$ cat config.mk
export PLATFORM = ihp-sg13g2
export DESIGN_NAME = mac_rx_cell_slicer
export DESIGN_NICKNAME = d
export VERILOG_FILES = /design/src/rtl/mac_rx_cell_slicer.sv
export SDC_FILE = /design/constraint.sdc
export NUM_CORES = 2
export LEC_CHECK = 0
export BUFFER_PORTS_ARGS = -buffer_cell sg13g2_buf_2
export CORE_UTILIZATION = 40
export CTS_BUF_LIST = sg13g2_buf_16
export CTS_CLUSTER_DIAMETER = 200
export DETAILED_ROUTE_END_ITERATION = 8
export HOLD_SLACK_MARGIN = 0.03
export PLACE_DENSITY = 0.6
export SYNTH_ARGS = -nofsm -noshare
export SYNTH_HDL_FRONTEND = slang
export SYNTH_SLANG_ARGS = --single-unit
$ cat constraint.sdc
create_clock -name clk_mac -period 1.99 [get_ports clk_mac]
set_clock_uncertainty 0.1 [all_clocks]
set_input_delay 0.2985 -clock clk_mac [delete_from_list [all_inputs] [get_ports clk_mac]]
set_output_delay 0.2985 -clock clk_mac [all_outputs]
set_load 0.005 [all_outputs]
$ cat src/rtl/mac_rx_cell_slicer.sv
// MAC RX gearbox: 32 B beats in, 64 B framed cells out.
// Truncates packets longer than MAX_PKT_CELLS cells.
module mac_rx_cell_slicer #(
  parameter int unsigned MAX_PKT_CELLS = 144
) (
  input  logic         clk_mac,
  input  logic         rst_mac,
  input  logic         in_valid,
  input  logic [255:0] in_data,
  input  logic         in_last,
  input  logic [5:0]   in_bytes,
  output logic         in_ready,
  output logic         cell_valid,
  output logic         cell_sof,
  output logic         cell_eof,
  output logic [6:0]   cell_eop_len,
  output logic [511:0] cell_data,
  input  logic         cell_ready,
  output logic [31:0]  pkt_cnt,
  output logic [31:0]  cell_cnt,
  output logic [31:0]  trunc_cnt
);

  typedef enum logic [1:0] {
    LO   = 2'd0,
    HI   = 2'd1,
    DROP = 2'd2
  } state_e;

  localparam logic [7:0] LAST_CIDX = 8'(MAX_PKT_CELLS - 1);

  state_e         state_q, state_d;
  logic           first_q, first_d;
  logic [7:0]     cidx_q, cidx_d;
  logic [255:0]   half_q, half_d;

  logic           valid_q, valid_d;
  logic           sof_q, sof_d;
  logic           eof_q, eof_d;
  logic [6:0]     len_q, len_d;
  logic [511:0]   data_q, data_d;

  logic [31:0]    pkt_q, pkt_d;
  logic [31:0]    cell_q, cell_d;
  logic [31:0]    trunc_q, trunc_d;

  logic           acc;
  logic [255:0]   beat_mask;
  logic [255:0]   last_beat;

  assign in_ready = (state_q == DROP) | ~valid_q | cell_ready;
  assign acc      = in_valid & in_ready;

  // Keep only the valid bytes of a final beat
  always_comb begin
    beat_mask = '0;
    for (int k = 0; k < 32; k++) begin
      beat_mask[8*k +: 8] = (6'(k) < in_bytes) ? 8'hFF : 8'h00;
    end
    last_beat = in_data & beat_mask;
  end

  // Gearbox FSM next state, cell slot load and counters
  always_comb begin
    state_d = state_q;
    first_d = first_q;
    cidx_d  = cidx_q;
    half_d  = half_q;
    valid_d = valid_q;
    sof_d   = sof_q;
    eof_d   = eof_q;
    len_d   = len_q;
    data_d  = data_q;
    pkt_d   = pkt_q;
    cell_d  = cell_q;
    trunc_d = trunc_q;

    if (valid_q && cell_ready) begin
      valid_d = 1'b0;
    end

    unique case (state_q)
      LO: begin
        if (acc && !in_last) begin
          half_d  = in_data;
          state_d = HI;
        end else if (acc) begin
          valid_d = 1'b1;
          sof_d   = first_q;
          eof_d   = 1'b1;
          len_d   = {1'b0, in_bytes};
          data_d  = {256'b0, last_beat};
          first_d = 1'b1;
          cidx_d  = '0;
          pkt_d   = pkt_q + 32'd1;
          cell_d  = cell_q + 32'd1;
        end
      end
      HI: begin
        if (acc) begin
          valid_d = 1'b1;
          sof_d   = first_q;
          first_d = 1'b0;
          cell_d  = cell_q + 32'd1;
          if (in_last) begin
            eof_d   = 1'b1;
            len_d   = 7'd32 + {1'b0, in_bytes};
            data_d  = {last_beat, half_q};
            first_d = 1'b1;
            cidx_d  = '0;
            pkt_d   = pkt_q + 32'd1;
            state_d = LO;
          end else if (cidx_q == LAST_CIDX) begin
            eof_d   = 1'b1;
            len_d   = 7'd64;
            data_d  = {in_data, half_q};
            first_d = 1'b1;
            cidx_d  = '0;
            pkt_d   = pkt_q + 32'd1;
            trunc_d = trunc_q + 32'd1;
            state_d = DROP;
          end else begin
            eof_d   = 1'b0;
            len_d   = '0;
            data_d  = {in_data, half_q};
            cidx_d  = cidx_q + 8'd1;
            state_d = LO;
          end
        end
      end
      DROP: begin
        if (acc && in_last) begin
          state_d = LO;
        end
      end
      default: begin
        state_d = LO;
      end
    endcase
  end

  // State, cell slot and counter registers
  always_ff @(posedge clk_mac) begin
    if (rst_mac) begin
      state_q <= LO;
      first_q <= 1'b1;
      cidx_q  <= '0;
      half_q  <= '0;
      valid_q <= 1'b0;
      sof_q   <= 1'b0;
      eof_q   <= 1'b0;
      len_q   <= '0;
      data_q  <= '0;
      pkt_q   <= '0;
      cell_q  <= '0;
      trunc_q <= '0;
    end else begin
      state_q <= state_d;
      first_q <= first_d;
      cidx_q  <= cidx_d;
      half_q  <= half_d;
      valid_q <= valid_d;
      sof_q   <= sof_d;
      eof_q   <= eof_d;
      len_q   <= len_d;
      data_q  <= data_d;
      pkt_q   <= pkt_d;
      cell_q  <= cell_d;
      trunc_q <= trunc_d;
    end
  end

  // Final-beat byte count must be 1..32
  always_ff @(posedge clk_mac) begin
    if (!rst_mac && acc && in_last) begin
      assert (in_bytes != 6'd0 && in_bytes <= 6'd32);
    end
  end

  assign cell_valid   = valid_q;
  assign cell_sof     = sof_q;
  assign cell_eof     = eof_q;
  assign cell_eop_len = len_q;
  assign cell_data    = data_q;
  assign pkt_cnt      = pkt_q;
  assign cell_cnt     = cell_q;
  assign trunc_cnt    = trunc_q;

endmodule
Word-level counts from Yosys, hierarchy flattened

Index checks and enable logic that the tools add are counted.

Input bits: 267
Word-level logic and storage cells: 153
RAM bits: 0
Bits in latches: 0
Register bits after elaboration: 885
Bits in read-only memories: 0
Output and inout port bits: 619
Memories kept: 0

Shift operators: 0
Div/mod/pow operators: 0
Reductions and logical operators: 12
Multiplexer cells: 77
Multiply operators: 0
Order comparisons: 32
Equal/unequal tests: 9
Add/subtract/negate cells: 5
Bitwise gates (word level): 6

Operators with widths:

| operator              | count |
|---|---|
| $mux 512              | 4 |
| $pmux 512 s2          | 1 |
| $mux 8                | 37 |
| $and 256x256->256     | 1 |
| $mux 32               | 7 |
| $pmux 32 s2           | 2 |
| $add 32x1->32 const B | 3 |
| $lt 5x6->1 const A    | 16 |
| $lt 4x6->1 const A    | 8 |
| $mux 7                | 5 |
| $lt 3x6->1 const A    | 4 |
| $pmux 8 s2            | 1 |
| $pmux 7 s2            | 1 |
| $lt 1x6->1 const A    | 2 |
| $lt 2x6->1 const A    | 2 |
| $mux 1                | 10 |
| $mux 2                | 5 |
| $add 8x1->8 const B   | 1 |
| $eq 8x8->1 const B    | 1 |
| $ne 2x2->1 const B    | 4 |
| $reduce_and 4->1      | 2 |
| $add 6x6->7 const A   | 1 |
| $pmux 1 s2            | 3 |
| $pmux 2 s3            | 1 |
| 14 further kinds      | 19 |

Longest topological paths before layout

Depth in word-level cells: 7
Gate-level depth with buffers: 10
Mapped depth without buffers: 5

Least setup slack after synthesis

No wires, ideal clock.

Path type: register to register
Start point: reg pkt_q[2], in the netlist pkt_cnt[2]
End point: reg pkt_q[25], in the netlist pkt_cnt[25]
Library setup time: 0.122 ns
Arrival time: 1.255 ns
Buffers on the path: 3
Clock period less this slack: 1.477 ns
Cell stages (with the launch flop): 9
Slack: 0.513 ns
Data required time: 1.768 ns
Path through: dfrbpq_1 > buf_8 > and4_1 > buf_4 > and4_1 > buf_16 > nand4_1 > nor3_2 > mux2_1

Cells in the longest elaborated chain, start to end: 5
Elaborated cells between the ends (all ways): 7
Classes of those cells: add/sub: 1; mux: 6

Ends and longest elaborated chain:

| item                   | RTL line     | source |
|---|---|---|
| start, declared        | 43           | `logic [31:0] pkt_q, pkt_d;` |
| start signal, assigned | 167          | `pkt_q <= pkt_d;` |
| $add 32x1->32 (*)      | 95, 111, 119 |  |
| $mux 32                | 113          | `end else if (cidx_q == LAST_CIDX) begin` |
| $mux 32                | 105          | `if (in_last) begin` |
| $mux 32                | 100          | `if (acc) begin` |
| $pmux 32 s2 (*)        | 82           | `unique case (state_q)` |

Every way passes the cells marked *; elsewhere a longest branch is shown, timed or not. The select of a mux whose other input is x is not followed.
A chain may end at the register's enable or synchronous reset.

Final worst setup path

Start point: in in_valid
End point: reg half_q[31]

Cells in the longest elaborated chain, start to end: 3

Ends and longest elaborated chain:

| item                              | RTL line | source |
|---|---|---|
| start, declared                   | 8        | `input logic in_valid,` |
| $and 1x1->1                       | 52       | `assign acc = in_valid & in_ready;` |
| $logic_and 1x1->1                 | 84       | `if (acc && !in_last) begin` |
| $reduce_and 2->1 (no source line) | -        |  |
| end signal, assigned              | 161      | `half_q <= half_d;` |
| end, declared                     | 35       | `logic [255:0] half_q, half_d;` |

No other way between the ends.

==> out/results.ini <==
[run_status]
status=finished with violations
violations=fanout limit

[layout]
final_nets=6525
multi_input_area_mm2=0.0243
seqCellArea_mm2=0.0434
fillCellCount=9775
drive_above_1_share_pct=18.5
area.growth.synth_to_final_pct=34.6
antennaDiodeCount=0
final_cell_mix=buf_2 (952), dfrbpq_1 (885), tiehi (885)
final_area_mm2=0.0968
post-route-util_pct=54.5
layout_commonest_cell=buf_2

[worst_setup_path]
r2r_slack_ns=0.18
max_stage_delay_ns=0.38
required_ns=2.13
critPathLaunch=in_valid
worstReg2RegStart=state_q[0]$_SDFFE_PP0P_
reg2regPathDepth=9
startpoint_type=primary input
cp_top_family=buffers and inverters
crit_top_cell=buf_1
crit_slowest_cell=dlygate4sd3_1
crit_buf_inv=6
critPathArrivalTime_ns=2.10
cp_max_fo=8
crit_type=primary input to register
crit_end=half_q[31]$_SDFFE_PP0P_
r2r_end=cell_data[77]$_SDFFE_PP0P_
path_depth=10
cp-end-kind=register
cp_cell_sequence=dlygate4sd3_1, buf_2, nor2b_1, buf_1, nand4_1, buf_4, buf_1, buf_1, nand2_1, a21oi_1

[synthesis]
synth_area_leaders=dfrbpq_1 (60%), nand2_1 (7.9%), a21oi_1 (7.4%)
avgSynthCellArea_um2=17.9
ys_ff_latch=885
yosys.area.top_type_share_pct=60.3
seq_area_frac_synth_pct=60.3
netlist_area_mm2=0.0719
ys_warn_count=1
synth_cell_types=37
synth_top_area_cell=dfrbpq_1
syn_inst=4007

[timing]
fin_tns_setup_ns=0
max_freq_mhz=511
drv_fanout=1
setup_viol=0
hold_violations=0
tightestPinTransition_ns=0.608
maxSlewHeadroom_pct=75.7
rsz0062_at_grt=no
maxSlewViolCount=0
fin_crit_ns=1.96
fin_crit_sh_pct=98.4

[floorplanning]
die_w_um=459
start_util_pct=40.5
io_pins=886
coreArea_mm2=0.178
taps=0
dieArea_mm2=0.211
fp-row-count=111
fp.dieH_um=459

[cts]
h-tree-depth=4
cts_setup_buffers=0
cts_tree=done
root_buffer=buf_16
clkTransAtPathRegs_ns=0.03
clk_latency_ns=0.37
cts_buffer_depth=3
cts_inserted_buffers=128
clock_sinks=885

[global_route]
overflow=0
grt_pass1_vias=36800
grt_pass1_wl_um=293000
grtUsageTotal_pct=12.1
grt_antenna_before_repair=0
grt_max_degree=17

[routing]
drc=0
firstDrtPassIters=5
routed_wl_um=203000
vias=35900
ant_nets=0
wl_per_cell_um=32.5
first_iter_violations=2101
viasPerCell=5.73

[power]
powerDensity_mw_per_mm2=440
p_leak_nw=5630
ir_worst_vdd_v=0.0178

[placed_design]
portBuffers=885
dp_hpwl_um=163000
gp_congestion=0.608
place_area_mm2=0.0867

[hold_path]
hold_path.class=primary input to register

[run]
cap_viol_max_count=0

-- worst register-to-register path: stages (launching register included) --
cell	delay, ns
dfrbpq_1	0.22
inv_1	0.11
nor4_1	0.25
buf_4	0.25
buf_2	0.18
buf_2	0.12
buf_1	0.21
buf_1	0.12
a22oi_1	0.06
a21oi_1	0.08
-- worst min path at each step --
stage,from,to,slack [ns],depth (start not counted)
floorplan,first_q$_SDFFE_PP1P_,cell_sof$_SDFFE_PP0P_,0.17,2
global placement,half_q[167]$_SDFFE_PP0P_,half_q[167]$_SDFFE_PP0P_,0.19,2
detailed placement,half_q[234]$_SDFFE_PP0P_,half_q[234]$_SDFFE_PP0P_,0.19,2
CTS,in_last,cell_eop_len[6]$_SDFFE_PP0P_,0.05,3
global route,in_last,cell_eop_len[6]$_SDFFE_PP0P_,0.06,3
finish,in_last,cell_eop_len[6]$_SDFFE_PP0P_,0.16,3
-- sequential cells by signal (all words and copies together) (netlist names) --
name	flops
cell_valid	1
cell_cnt	32
cell_eof	1
cell_data	512
state_q	2
first_q	1
cell_sof	1
trunc_cnt	32
cidx_q	8
pkt_cnt	32
half_q	256
cell_eop_len	7
-- where the power goes --
part           total, mW  switching (mW)  internal [mW]
clock               14.7            5.29           9.41
sequential          25.1           0.231           24.9
combinational       2.82            1.70           1.11
total               42.6            7.23           35.4
-- final cells by class --
type	count	area share, %
Multi-Input combinational cell	2660	25.1
Sequential cell	885	44.8
Timing Repair Buffer	1667	17.2
Clock buffer	129	6.04
Clock inverter	1	0.0112
Inverter	31	0.174
Tie cell	885	6.63
-- cells in the mapped netlist (all sizes together) --
cell / n
nand3: 36
and4: 24
inv: 31
nor2: 315
nor2b: 25
nand2: 786
dfrbpq: 885
and2: 74
o21ai: 57
mux2: 25
buf: 430
or4: 2
nand2b: 10
a22oi: 454
or3: 30
and3: 7
a21o: 76
nor3: 32
a21oi: 593
xor2: 19
nand3b: 9
a221oi: 8
tiehi: 1
or2: 6
nor4: 14
xnor2: 17
nand4: 41
-- per-layer routing --
metal / GRT usage, % / wire length [µm]
Metal5: 0 / 45
Metal4: 0.185 / 6220
Metal3: 19.7 / 91300
Metal2: 29.3 / 106000
-- through the flow --
step                      hold slack [ns]  power, mW  std cells  setup slack, ns
after floorplan                     0.173       26.4       4891            0.513
after CTS                          0.0537       42.7       6258           0.0896
after detailed placement            0.191       27.8       5869           0.0440
after global routing               0.0644       43.7       6258           0.0141
final                               0.165       42.6       6258           0.0311
after global placement              0.186       27.8       5867           0.0528
-- what timing repair did --
action / 4_1_cts / 5_1_grt
gates resized for setup: 0 / 4
endpoints found under the setup margin: 0 / 74
hold buffers: 259 / 0
endpoints found under the hold margin: 765 / 0
-- kinds of logic (layout without fill, tap and decap cells) --
family,Yosys count,in the layout,synth area share [%]
buf+inv,461,1828,5.88
other cells,1,885,0.0101
flops,885,885,60.3
simple gates,1411,1411,15.8
compound gates,1188,1188,16.6
mux,25,25,0.631
xor+xnor,36,36,0.727
(Power assumes the default switching activity.)
